File: config.mk
export PLATFORM = ihp-sg13g2
export DESIGN_NAME = dmem_ctrl
export DESIGN_NICKNAME = d
export VERILOG_FILES = /design/src/rtl/dmem_pkg.sv /design/src/rtl/dmem_lane_align.sv /design/src/rtl/dmem_ctrl.sv
export SDC_FILE = /design/constraint.sdc
export NUM_CORES = 1
export LEC_CHECK = 0
export ABC_CLOCK_PERIOD_IN_PS = 1250
export CAP_MARGIN = 20
export CELL_PAD_IN_SITES_DETAIL_PLACEMENT = 0
export CELL_PAD_IN_SITES_GLOBAL_PLACEMENT = 2
export CORE_MARGIN = 25
export CORE_UTILIZATION = 30
export CTS_BUF_LIST = sg13g2_buf_4
export DETAILED_ROUTE_END_ITERATION = 10
export DONT_BUFFER_PORTS = 1
export PLACE_DENSITY = 0.7
export RECOVER_POWER = 100
export REMOVE_ABC_BUFFERS = 1
export SYNTH_ARGS = -nofsm -noshare
export SYNTH_HDL_FRONTEND = slang
export SYNTH_HIERARCHICAL = 1
export SYNTH_SLANG_ARGS = --single-unit
export TNS_END_PERCENT = 20
File: constraint.sdc
create_clock -name i_clk -period 1.25 [get_ports i_clk]
set_input_delay 0.25 -clock i_clk [delete_from_list [all_inputs] [get_ports i_clk]]
set_output_delay 0.25 -clock i_clk [all_outputs]
set_load 0.005 [all_outputs]
File: src/rtl/dmem_pkg.sv
`default_nettype none
// ============================================================================
// Module      : dmem_pkg
// Description : Shared types and constants for the data-memory controller.
//               Holds the controller state encoding, the access-size codes,
//               the RV32I load/store func3 codes and the size-decode helper.
// Revision    : 1.0 - initial release
// ============================================================================
package dmem_pkg;

    typedef enum logic [1:0] {
        IDLE = 2'd0,
        REQ  = 2'd1,
        WAIT = 2'd2,
        DONE = 2'd3
    } state_t;

    // Access size, taken from func3[1:0]; func3[1] set means word.
    localparam logic [1:0] SZ_B = 2'b00;
    localparam logic [1:0] SZ_H = 2'b01;
    localparam logic [1:0] SZ_W = 2'b10;

    localparam logic [2:0] F3_LB  = 3'b000;
    localparam logic [2:0] F3_LH  = 3'b001;
    localparam logic [2:0] F3_LW  = 3'b010;
    localparam logic [2:0] F3_LBU = 3'b100;
    localparam logic [2:0] F3_LHU = 3'b101;
    localparam logic [2:0] F3_SB  = 3'b000;
    localparam logic [2:0] F3_SH  = 3'b001;
    localparam logic [2:0] F3_SW  = 3'b010;

    function automatic logic [1:0] f3_size(input logic [2:0] f3);
        if (f3[1])
            return SZ_W;
        else if (f3[0])
            return SZ_H;
        else
            return SZ_B;
    endfunction

endpackage
`default_nettype wire

File: src/rtl/dmem_lane_align.sv
`default_nettype none
// ============================================================================
// Module      : dmem_lane_align
// Description : Purely combinational byte-lane logic.
//               Store side: replicates the store operand across all lanes and
//               builds the byte-enable mask from size and byte offset.
//               Load side: shifts the returned word down by the byte offset
//               and sign- or zero-extends according to func3.
// Ports       : i_st_size/i_st_off/i_st_data -> o_st_wdata/o_st_mask
//               i_ld_func3/i_ld_off/i_ld_word -> o_ld_data
// Revision    : 1.0 - initial release
// ============================================================================
module dmem_lane_align
    import dmem_pkg::*;
(
    input  logic [1:0]  i_st_size,
    input  logic [1:0]  i_st_off,
    input  logic [31:0] i_st_data,
    output logic [31:0] o_st_wdata,
    output logic [3:0]  o_st_mask,
    input  logic [2:0]  i_ld_func3,
    input  logic [1:0]  i_ld_off,
    input  logic [31:0] i_ld_word,
    output logic [31:0] o_ld_data
);

    logic [31:0] w_shifted;

    // Store formatting: the memory picks the right lane via the mask, so
    // the operand is simply replicated into every lane.
    always_comb begin
        o_st_wdata = i_st_data;
        o_st_mask  = 4'b1111;
        case (i_st_size)
            SZ_B: begin
                o_st_wdata = {4{i_st_data[7:0]}};
                o_st_mask  = 4'b0001 << i_st_off;
            end
            SZ_H: begin
                o_st_wdata = {2{i_st_data[15:0]}};
                o_st_mask  = 4'b0011 << {i_st_off[1], 1'b0};
            end
            default: begin
                o_st_wdata = i_st_data;
                o_st_mask  = 4'b1111;
            end
        endcase
    end

    // Load extraction: bring the addressed lane down to bit 0, then extend.
    always_comb begin
        w_shifted = i_ld_word >> {i_ld_off, 3'b000};
        case (i_ld_func3)
            F3_LB:   o_ld_data = {{24{w_shifted[7]}}, w_shifted[7:0]};
            F3_LH:   o_ld_data = {{16{w_shifted[15]}}, w_shifted[15:0]};
            F3_LBU:  o_ld_data = {24'h000000, w_shifted[7:0]};
            F3_LHU:  o_ld_data = {16'h0000, w_shifted[15:0]};
            default: o_ld_data = w_shifted;
        endcase
    end

endmodule
`default_nettype wire

File: src/rtl/dmem_ctrl.sv
`default_nettype none
// ============================================================================
// Module      : dmem_ctrl
// Description : Responder-side data-memory controller for the MEM stage.
//               Accepts a load or store from EX/MEM, drives a word-wide
//               valid/ready memory port with lane-aligned data and mask,
//               extends load data, and stalls the pipeline until done.
// Ports       : i_clk, i_rst_n (sync, active low)
//               pipeline side : i_req_valid, i_mem_read, i_mem_write,
//                               i_func3, i_addr, i_wdata -> o_stall, o_rdata,
//                               o_rdata_valid, o_misaligned
//               memory side   : o_mem_req, o_mem_wen, o_mem_addr,
//                               o_mem_wdata, o_mem_mask <- i_mem_ready,
//                               i_mem_rvalid, i_mem_rdata
// Config      : DMEM_MISALIGN_TRAP_EN - when defined, misaligned requests
//               pulse o_misaligned and are dropped; otherwise they are
//               force-aligned and executed, and o_misaligned is tied low.
// Revision    : 1.0 - initial release
// ============================================================================
module dmem_ctrl
    import dmem_pkg::*;
#(
    parameter int ADDR_W = 32
) (
    input  logic              i_clk,
    input  logic              i_rst_n,
    input  logic              i_req_valid,
    input  logic              i_mem_read,
    input  logic              i_mem_write,
    input  logic [2:0]        i_func3,
    input  logic [ADDR_W-1:0] i_addr,
    input  logic [31:0]       i_wdata,
    output logic              o_stall,
    output logic [31:0]       o_rdata,
    output logic              o_rdata_valid,
    output logic              o_misaligned,
    output logic              o_mem_req,
    output logic              o_mem_wen,
    output logic [ADDR_W-3:0] o_mem_addr,
    output logic [31:0]       o_mem_wdata,
    output logic [3:0]        o_mem_mask,
    input  logic              i_mem_ready,
    input  logic              i_mem_rvalid,
    input  logic [31:0]       i_mem_rdata
);

    state_t             r_state;
    logic               r_is_load;
    logic [2:0]         r_func3;
    logic [1:0]         r_off;
    logic               r_mem_req;
    logic               r_mem_wen;
    logic [ADDR_W-3:0]  r_mem_addr;
    logic [31:0]        r_mem_wdata;
    logic [3:0]         r_mem_mask;
    logic [31:0]        r_rdata;
    logic               r_rdata_valid;

    logic [1:0]         w_size;
    logic [1:0]         w_off_fix;
    logic               w_rw_ok;
    logic               w_accept;
    logic [31:0]        w_st_wdata;
    logic [3:0]         w_st_mask;
    logic [31:0]        w_ld_data;

    assign w_size  = f3_size(i_func3);
    // Exactly one of read/write; both high is a no-op.
    assign w_rw_ok = i_mem_read ^ i_mem_write;

    // Byte offset with the low bits the size cannot use forced to zero.
    // For an aligned access this equals i_addr[1:0].
    always_comb begin
        case (w_size)
            SZ_W:    w_off_fix = 2'b00;
            SZ_H:    w_off_fix = {i_addr[1], 1'b0};
            default: w_off_fix = i_addr[1:0];
        endcase
    end

`ifdef DMEM_MISALIGN_TRAP_EN
    logic w_aligned;
    logic w_trap;
    logic r_misaligned;

    assign w_aligned = (w_off_fix == i_addr[1:0]);
    assign w_accept  = i_rst_n & (r_state == IDLE) & i_req_valid & w_rw_ok & w_aligned;
    assign w_trap    = i_rst_n & (r_state == IDLE) & i_req_valid & w_rw_ok & ~w_aligned;
    assign o_misaligned = r_misaligned;
`else
    assign w_accept  = i_rst_n & (r_state == IDLE) & i_req_valid & w_rw_ok;
    assign o_misaligned = 1'b0;
`endif

    dmem_lane_align u_lane_align (
        .i_st_size  (w_size),
        .i_st_off   (w_off_fix),
        .i_st_data  (i_wdata),
        .o_st_wdata (w_st_wdata),
        .o_st_mask  (w_st_mask),
        .i_ld_func3 (r_func3),
        .i_ld_off   (r_off),
        .i_ld_word  (i_mem_rdata),
        .o_ld_data  (w_ld_data)
    );

    always_ff @(posedge i_clk) begin
        if (!i_rst_n) begin
            r_state       <= IDLE;
            r_is_load     <= 1'b0;
            r_func3       <= 3'b000;
            r_off         <= 2'b00;
            r_mem_req     <= 1'b0;
            r_mem_wen     <= 1'b0;
            r_mem_addr    <= '0;
            r_mem_wdata   <= 32'h0;
            r_mem_mask    <= 4'h0;
            r_rdata       <= 32'h0;
            r_rdata_valid <= 1'b0;
`ifdef DMEM_MISALIGN_TRAP_EN
            r_misaligned  <= 1'b0;
`endif
        end else begin
            r_rdata_valid <= 1'b0;
`ifdef DMEM_MISALIGN_TRAP_EN
            r_misaligned  <= 1'b0;
`endif
            case (r_state)
                IDLE: begin
                    // Late read responses landing here are simply ignored.
                    if (w_accept) begin
                        r_state     <= REQ;
                        r_is_load   <= i_mem_read;
                        r_func3     <= i_func3;
                        r_off       <= w_off_fix;
                        r_mem_req   <= 1'b1;
                        r_mem_wen   <= i_mem_write;
                        r_mem_addr  <= i_addr[ADDR_W-1:2];
                        r_mem_wdata <= w_st_wdata;
                        r_mem_mask  <= w_st_mask;
                    end
`ifdef DMEM_MISALIGN_TRAP_EN
                    else if (w_trap) begin
                        r_misaligned <= 1'b1;
                    end
`endif
                end
                REQ: begin
                    // Request fields stay frozen until the memory takes them.
                    if (i_mem_ready) begin
                        r_mem_req <= 1'b0;
                        r_mem_wen <= 1'b0;
                        r_state   <= r_is_load ? WAIT : DONE;
                    end
                end
                WAIT: begin
                    if (i_mem_rvalid) begin
                        r_rdata       <= w_ld_data;
                        r_rdata_valid <= 1'b1;
                        r_state       <= DONE;
                    end
                end
                DONE: begin
                    // The pipeline advances on this edge; the request still
                    // on the inputs belongs to this access, so never re-accept.
                    r_state <= IDLE;
                end
                default: r_state <= IDLE;
            endcase
        end
    end

    assign o_stall       = (r_state == REQ) | (r_state == WAIT) | w_accept;
    assign o_rdata       = r_rdata;
    assign o_rdata_valid = r_rdata_valid;
    assign o_mem_req     = r_mem_req;
    assign o_mem_wen     = r_mem_wen;
    assign o_mem_addr    = r_mem_addr;
    assign o_mem_wdata   = r_mem_wdata;
    assign o_mem_mask    = r_mem_mask;

endmodule
`default_nettype wire

==> qor.yml, run 1 <==
drt_iter0_drc: 240
max-slew-margin-rel: 0.8806
clk_latency_ns: 0.30
crit_required_ns: 1.45
htreeDepth: 4
rsz0062_at_grt: "no"
fin_util: 0.3418
root_buffer: "buf_4"
rrSetupSlack_ns: 0.08
dp.cells: 758
antenna_found_initial: 0
post-route-period-util: 0.9342
hold_depth: 2
cp-start-kind: "register"
setup_viol: 0
clock-skew-final_ns: 0.008018
path_class: "reg -> reg"
min_from: "i_wdata[6]"
die-area_um2: 59410
port_buffers: 0
first_global_vias: 4720
grt_start_max_net_pins: 107
layout.nets: 920
start_util: 0.3088
r2r_start: "r_off[1]"
avgSynthCellArea_um2: 17.38
drv_fanout: 1
whs_endpoint: "o_mem_wdata[6]"
drc_errors: 0
r2r-end: "o_rdata[12]"
run_status: "finished with violations"
reg2reg_depth: 8
layoutNonFillerInstCount: 815
synth_top_area_cell: "dfrbpq_1"
via_per_inst: 5.595
ant_nets: 0
netlist.area_leader.share: 0.4742
pwr_density_cell_nw_per_um2: 564.0
numCtsBuffers: 17
pin_count: 209
path_max_fanout: 8
finalCriticalPeriod_ns: 1.168
grt_use_total: 0.06032
final_common_cell: "nand2_1"
worstPathArrival_ns: 1.37
layout_common_cells: "nand2_1 (149), tiehi (109), dfrbpq_1 (106)"
antenna_cells: 0
seq_area_frac_synth: 0.4742
die_x_um: 243.7
synth_cell_types: 32
syn_area_um2: 11260
worst_pin_slew_ns: 0.2994
maxSlewViolCount: 0
worstSetupStartpoint: "r_off[1]"
setup.worst_path.end_class: "register"
dp_hpwl_mm: 21.60
hold_violations: 0
fmax_mhz: 856.3
vias: 4560
synth_seq_cells: 109
violations: "max-fanout violations"
drive_gt1_frac: 0.1190
n_tap_cell: 0
row_count: 50
core_area_um2: 36470
syn_to_final_growth_pct: 10.70
overflow: 0
cts_sinks: 109
synth.area.top_cells: "dfrbpq_1 (47%), mux2_1 (11%), nand2_1 (7.5%), o21ai_1 (7.1%), nand2_2 (6.7%)"
netlist_instances: 648
grt_pass1_wl_mm: 38.66
wl_per_cell_um: 33.18
yosysWarnings: 4
drt_wl_total_mm: 27.04
p_leak_nw: 1550
firstDrtPassIters: 4
clock_path_buffers: 2
peakVddDrop_mv: 6.407
gp_congestion: 0.5795
cts_tree: "built"
n_fill_cell: 2396
min_path_type: "in -> reg"
clk_pin_slew_ns: 0.06
max_cap_violations: 0
tns_ns: 0
die_h_um: 243.7
==> registers in the layout, indices dropped and copies added (netlist names) <==
register,flops
o_mem_wdata,32
o_rdata,32
o_mem_addr,30
o_mem_mask,4
r_func3,3
r_off,2
r_state,2
o_mem_req,1
o_mem_wen,1
o_rdata_valid,1
r_is_load,1
==> per-layer routing <==
layer / track usage / wire (um) / share of wire / vias up
Metal5: 0 / 0 / 0 / -
Metal4: 0.0006641 / 639 / 0.024 / 0
Metal3: 0.1031 / 12710 / 0.47 / 62
Metal2: 0.1412 / 13690 / 0.51 / 2054
Metal1: - / - / - / 2444
==> synth_stat cells <==
cell,number
buf_8,16
buf_1,29
mux2_2,1
buf_4,2
and3_1,1
nor2b_1,20
a221oi_1,1
nand2_2,69
nor2_1,7
nor3_1,3
and2_1,34
a21oi_1,35
nor2b_2,2
buf_16,8
buf_2,1
nand3_1,5
nand4_1,1
nor2_2,3
a21o_1,3
nand2b_1,11
and4_1,1
inv_1,5
o21ai_1,88
nand3b_1,2
dfrbpq_1,109
xor2_1,2
mux2_1,66
tielo,1
nand2_1,117
a22oi_1,2
tiehi,1
or2_1,2
==> worst max path at each step <==
stage | to | slack [ns] | depth (start not counted)
2_1_floorplan | o_stall | -1.71 | 3
5_1_grt | o_stall | 0.0006 | 3
6_report | o_rdata[12] | 0.08 | 8
3_5_place_dp | o_rdata[4] | -0.001 | 8
4_1_cts | o_rdata[4] | 0.006 | 8
3_3_place_gp | o_rdata[12] | 0.02 | 8
==> timing repair <==
action	4_1_cts	5_1_grt
endpoints found under the hold margin	23	13
gates resized for setup	2	9
hold buffers	23	13
setup buffers	2	0
pin swaps	1	0
endpoints found under the setup margin	3	21
==> logic make-up (layout without fill, tap and decap cells) <==
logic type | Yosys count | after routing | synth area share
xor+xnor | 2 | 2 | 0.002578
compound gates | 129 | 129 | 0.1057
mux | 67 | 67 | 0.1081
buf+inv | 61 | 120 | 0.09024
flops | 109 | 109 | 0.4742
other cells | 2 | 110 | 0.001289
simple gates | 278 | 278 | 0.2179
==> critical path, stage by stage, from the launching register on <==
cell and delay, ns:
dfrbpq_2 0.22, buf_2 0.10, buf_4 0.13, buf_1 0.13, mux2_1 0.19, nand2b_1 0.05, a21oi_1 0.06, mux2_1 0.12
and2_1 0.07
==> metrics by stage <==
step | cell area [um^2] | worst slack (ns) | hold WS (ns) | power (mW)
after floorplan | 11060 | -1.710 | 0.2782 | 5.549
after global placement | 11800 | 0.01940 | 0.3073 | 5.752
after detailed placement | 11800 | -0.0009565 | 0.3106 | 5.766
after CTS | 12460 | 0.005563 | 0.0003411 | 7.142
after global routing | 12460 | 0.0006329 | 0.0007362 | 7.345
final | 12460 | 0.08219 | 0.04066 | 7.030
==> final cells by class <==
cell class              count  area (um^2)  area share
clock buffers              17        246.8     0.01980
flip-flops and latches    109         5345      0.4288
multi-input cells         476         4777      0.3833
clock inverters             3        16.33    0.001310
inverters                   5        27.22    0.002183
repair buffers             95         1254      0.1006
tie cells                 110        798.3     0.06405
==> report_power, final <==
part	internal (mW)	total [mW]	switching [mW]
Combinational	0.338	0.675	0.336
Clock	0.507	1.30	0.794
Sequential	4.94	5.05	0.114
Total	5.78	7.03	1.24
(Power assumes the default switching activity.)
==> inputs of run 2 (changes only) <==
Settings changed: RECOVER_POWER 100 to unset.
==> run 2 against run 1 <==
Net effect: the run still ends with max-fanout violations unresolved; clock skew up 0.00083 ns; global-route usage did not move; clock power hardly changed; flip-flop and latch count stayed put; register-to-register slack about the same; highest routed layer unchanged; sequential share of layout area is 0.75 points lower; largest cell class unchanged; design area up 1.8%.
==> qor.yml, run 2 (synthesis results as in run 1) <==
clk_latency_ns: 0.31
start_util: 0.3088
setup_viol: 0
peakVddDrop_mv: 6.405
grt_pass1_wl_mm: 38.66
wl_per_cell_um: 33.13
ant_nets: 0
setup.worst_path.end_class: "register"
tns_ns: 0
fin_util: 0.3479
wl_metal4_um: 299
die_x_um: 243.7
via_per_inst: 5.555
overflow: 0
final_common_cell: "nand2_1"
cts_tree: "built"
core_area_um2: 36470
path_cells: "buf_2 -> buf_4 -> buf_1 -> mux2_1 -> nand2b_1 -> a21oi_1 -> mux2_1 -> and2_1"
cp-start-kind: "register"
hold_violations: 0
max_cap_violations: 0
dp.cells: 758
worstPathArrival_ns: 1.37
hold-worst-slack_ns: 0.03560
antenna_cells: 0
worst_pin_slew_ns: 0.3031
power_mw: 7.069
metal3_length_mm: 12.73
finalCriticalPeriod_ns: 1.169
worst_slack_ns: 0.08114
wl_metal2_mm: 13.97
path_max_fanout: 8
n_tap_cell: 0
syn_to_final_growth_pct: 12.67
clk_pin_slew_ns: 0.06
crit_top_cell: "mux2_1"
worstPathBufferInverterCount: 3
maxSlewViolCount: 0
grt_use_total: 0.06032
dp_hpwl_mm: 21.60
die-area_um2: 59410
clock_path_buffers: 2
stdcell_area_um2: 12690
pwr_density_cell_nw_per_um2: 557.2
path_class: "reg -> reg"
numCtsBuffers: 17
row_count: 50
min_path_type: "in -> reg"
vias: 4527
n_fill_cell: 2364
slowest_stage: "dfrbpq_2"
first_global_vias: 4720
die_h_um: 243.7
fmax_mhz: 855.5
antenna_found_initial: 0
root_buffer: "buf_4"
drv_fanout: 1
pin_count: 209
layout_common_cells: "nand2_1 (117), tiehi (109), dfrbpq_1 (106)"
grt_start_max_net_pins: 107
post-route-period-util: 0.9351
htreeDepth: 4
critPathMaxStageDelay_ns: 0.22
firstDrtPassIters: 4
run_status: "finished with violations"
drt_iter0_drc: 201
drive_gt1_frac: 0.1632
rsz0062_at_grt: "no"
max-slew-margin-rel: 0.8791
drt_wl_total_mm: 27.00
cp_top_family: "buffers and inverters"
drc_errors: 0
layout.nets: 920
crit_required_ns: 1.45
port_buffers: 0
violations: "max-fanout violations"
place_area_um2: 11800
gp_congestion: 0.5795
clock-skew-final_ns: 0.008849
layoutNonFillerInstCount: 815
cts_sinks: 109
p_leak_nw: 1546
pre_cts_slack_ns: -0.0009565
-- run 2: report_power, final --
part / total [mW] / internal, mW / switching [mW]
clock network: 1.30 / 0.507 / 0.795
registers: 5.05 / 4.94 / 0.115
logic: 0.711 / 0.361 / 0.350
-- run 2: layout make-up --
type	count	area, um^2	share of cell area
Tie cell	110	798.3	0.06293
Clock inverter	3	16.33	0.001287
Multi-Input combinational cell	476	4893	0.3857
Sequential cell	109	5345	0.4213
Timing Repair Buffer	95	1359	0.1071
Inverter	5	27.22	0.002145
Clock buffer	17	246.8	0.01945
-- run 2: repair_timing --
action / CTS / global route
setup buffers: 2 / 0
pin swaps: 1 / 0
hold buffers: 23 / 13
gates resized for setup: 2 / 9
hold endpoints to repair: 23 / 13
setup endpoints to repair: 3 / 21
-- run 2: worst paths after layout --
path                  startpoint             end  slack, ns  cells after the start
setup / recovery        r_off[1]     o_rdata[12]       0.08                      8
hold / removal        i_func3[1]      r_func3[1]       0.04                      2
setup reg to reg        r_off[1]     o_rdata[12]       0.08                      8
hold reg to reg   o_mem_addr[22]  o_mem_addr[22]       0.32                      2
-- run 2: metal layers --
layer   part of all wire  vias to the layer above  GRT usage
Metal1                 -                     2447          -
Metal2              0.52                     2035     0.1412
Metal3              0.47                       45     0.1031
Metal4             0.011                        0  0.0006641
Metal5                 0                        -          0
==> inputs of run 3 (changes only) <==
Settings changed: CORE_UTILIZATION 30 to 32, PLACE_DENSITY 0.7 to 0.75, SYNTH_HIERARCHICAL 1 to unset.
==> run 3 against run 2 <==
Net effect: the flow still finishes with violations (max-fanout violations); flip-flop and latch count unchanged; sequential share of layout area increased by 3.1 points; maximum frequency down 3.7%; clock-buffer cell count did not move; largest power group unchanged; sequential power is 2% lower; first-iteration DRC count rose by 8.0%; clock skew increased by 0.00053 ns; register-to-register slack gained 0.02 ns; routed wire length up 0.76%.
==> qor.yml, run 3 <==
clk_pin_slew_ns: 0.06
grt_use_total: 0.06663
fmax_mhz: 824.0
die-area_um2: 53560
drt_wl_total_mm: 27.21
fin_util: 0.3673
cp_top_family: "simple AND/OR/NAND/NOR gates"
max_cap_violations: 0
setup_viol: 0
core_area_um2: 32150
slowest_stage: "dfrbpq_2"
syn_area_um2: 10530
yosysWarnings: 1
rsz0062_at_grt: "yes"
first_global_vias: 4856
synth.most_common_cell: "nand2_1"
drive_gt1_frac: 0.08260
clk_latency_ns: 0.31
synth_common_cells: "nand2_1 (131), dfrbpq_1 (109), a21oi_1 (91)"
clock_path_buffers: 2
final_common_cell: "nand2_1"
n_tap_cell: 0
layout.nets: 904
ys.flop_type: "dfrbpq_1"
drt_iter0_drc: 217
hold_violations: 0
peakVddDrop_mv: 5.611
seq_area_frac_synth: 0.5070
drc_errors: 0
dp.cells: 764
cts_sinks: 109
synth_seq_cells: 109
via_per_inst: 5.907
netlist_instances: 633
avgSynthCellArea_um2: 16.64
clock-skew-final_ns: 0.009376
worst_pin_slew_ns: 0.3880
p_leak_nw: 1310
vias: 4720
antenna_cells: 0
gp_congestion: 0.5744
run_status: "finished with violations"
worstPathBufferInverterCount: 2
power_mw: 6.789
layoutNonFillerInstCount: 799
numCtsBuffers: 17
post-route-period-util: 0.9709
maxSlewViolCount: 0
min_path_type: "in -> reg"
firstDrtPassIters: 4
synth.area.top_cells: "dfrbpq_1 (51%), nand2_1 (9.0%), a21oi_1 (7.8%), mux2_1 (7.1%), nor2_1 (3.4%)"
pin_count: 209
dp_hpwl_mm: 22.37
max-slew-margin-rel: 0.8452
syn_to_final_growth_pct: 12.13
layout_common_cells: "nand2_1 (131), tiehi (109), dfrbpq_1 (106)"
violations: "max-fanout violations"
path_max_fanout: 5
cts_tree: "built"
path_class: "reg -> out"
ant_nets: 0
finalCriticalPeriod_ns: 1.214
crit_required_ns: 1.00
antenna_found_initial: 0
root_buffer: "buf_4"
grt_start_max_net_pins: 30
pwr_density_cell_nw_per_um2: 574.8
netlist.area_leader.share: 0.5070
synth_cell_types: 31
drv_fanout: 1
die_x_um: 231.4
stdcell_area_um2: 11810
n_fill_cell: 2083
start_util: 0.3276
path_cells: "nor2_2 -> nand4_1 -> buf_4 -> buf_16 -> nand3_1"
die_h_um: 231.4
setup.worst_path.end_class: "primary output"
grt_pass1_wl_mm: 39.18
wl_per_cell_um: 34.05
port_buffers: 0
critPathMaxStageDelay_ns: 0.20
cp-start-kind: "register"
overflow: 0
place_area_um2: 11330
row_count: 47
htreeDepth: 4
synth_top_area_cell: "dfrbpq_1"
worstPathArrival_ns: 0.96
tns_ns: 0
run 3: worst paths after layout:
path / startpoint / to / slack, ns / cells past startpoint
max: r_state[1] / o_stall / 0.04 / 5
min: i_rst_n / o_rdata[10] / 0.03 / 2
max reg2reg: r_off[1] / o_rdata[17] / 0.10 / 7
min reg2reg: o_mem_addr[0] / o_mem_addr[0] / 0.32 / 2
run 3: layout make-up:
type	count	area, um^2	area share
flip-flops and latches	109	5345	0.4526
multi-input cells	459	4360	0.3692
repair buffers	93	999.7	0.08465
tie cells	110	798.3	0.06760
clock buffers	17	246.8	0.02089
inverters	8	43.55	0.003687
clock inverters	3	16.33	0.001383
run 3: per-stage QoR:
stage	setup WS [ns]	hold slack, ns
floorplan	-1.491	0.2809
global placement	0.09126	0.3035
detailed placement	0.07311	0.3113
CTS	0.004710	0.01235
global route	-0.05459	0.002175
finish	0.03636	0.02902
run 3: logic make-up (layout without fill, tap and decap cells):
group | after synthesis | after routing | share of synthesized area
flops | 109 | 109 | 0.5070
other cells | 2 | 110 | 0.001378
simple gates | 269 | 269 | 0.2035
mux | 42 | 42 | 0.07425
compound gates | 146 | 146 | 0.1335
xor+xnor | 2 | 2 | 0.002756
buf+inv | 63 | 121 | 0.07769
run 3: metal layers:
layer | GRT usage | share of wire | routed length (um) | up-vias
Metal5 | 0 | 0 | 0 | -
Metal4 | 0 | 0.014 | 394 | 0
Metal3 | 0.1086 | 0.45 | 12370 | 83
Metal2 | 0.1635 | 0.53 | 14440 | 2188
Metal1 | - | - | - | 2449
run 3: power breakdown:
group          total [mW]  internal (mW)  switching [mW]
clock network        1.28          0.506           0.771
logic               0.541          0.246           0.295
registers            4.97           4.88          0.0876
total                6.79           5.63            1.15
run 3: repair_timing:
action,CTS,global route
setup buffers,4,4
pin swaps,3,4
hold buffers,0,7
endpoints found under the setup margin,1,11
hold endpoints to repair,0,7
resized for setup,2,6
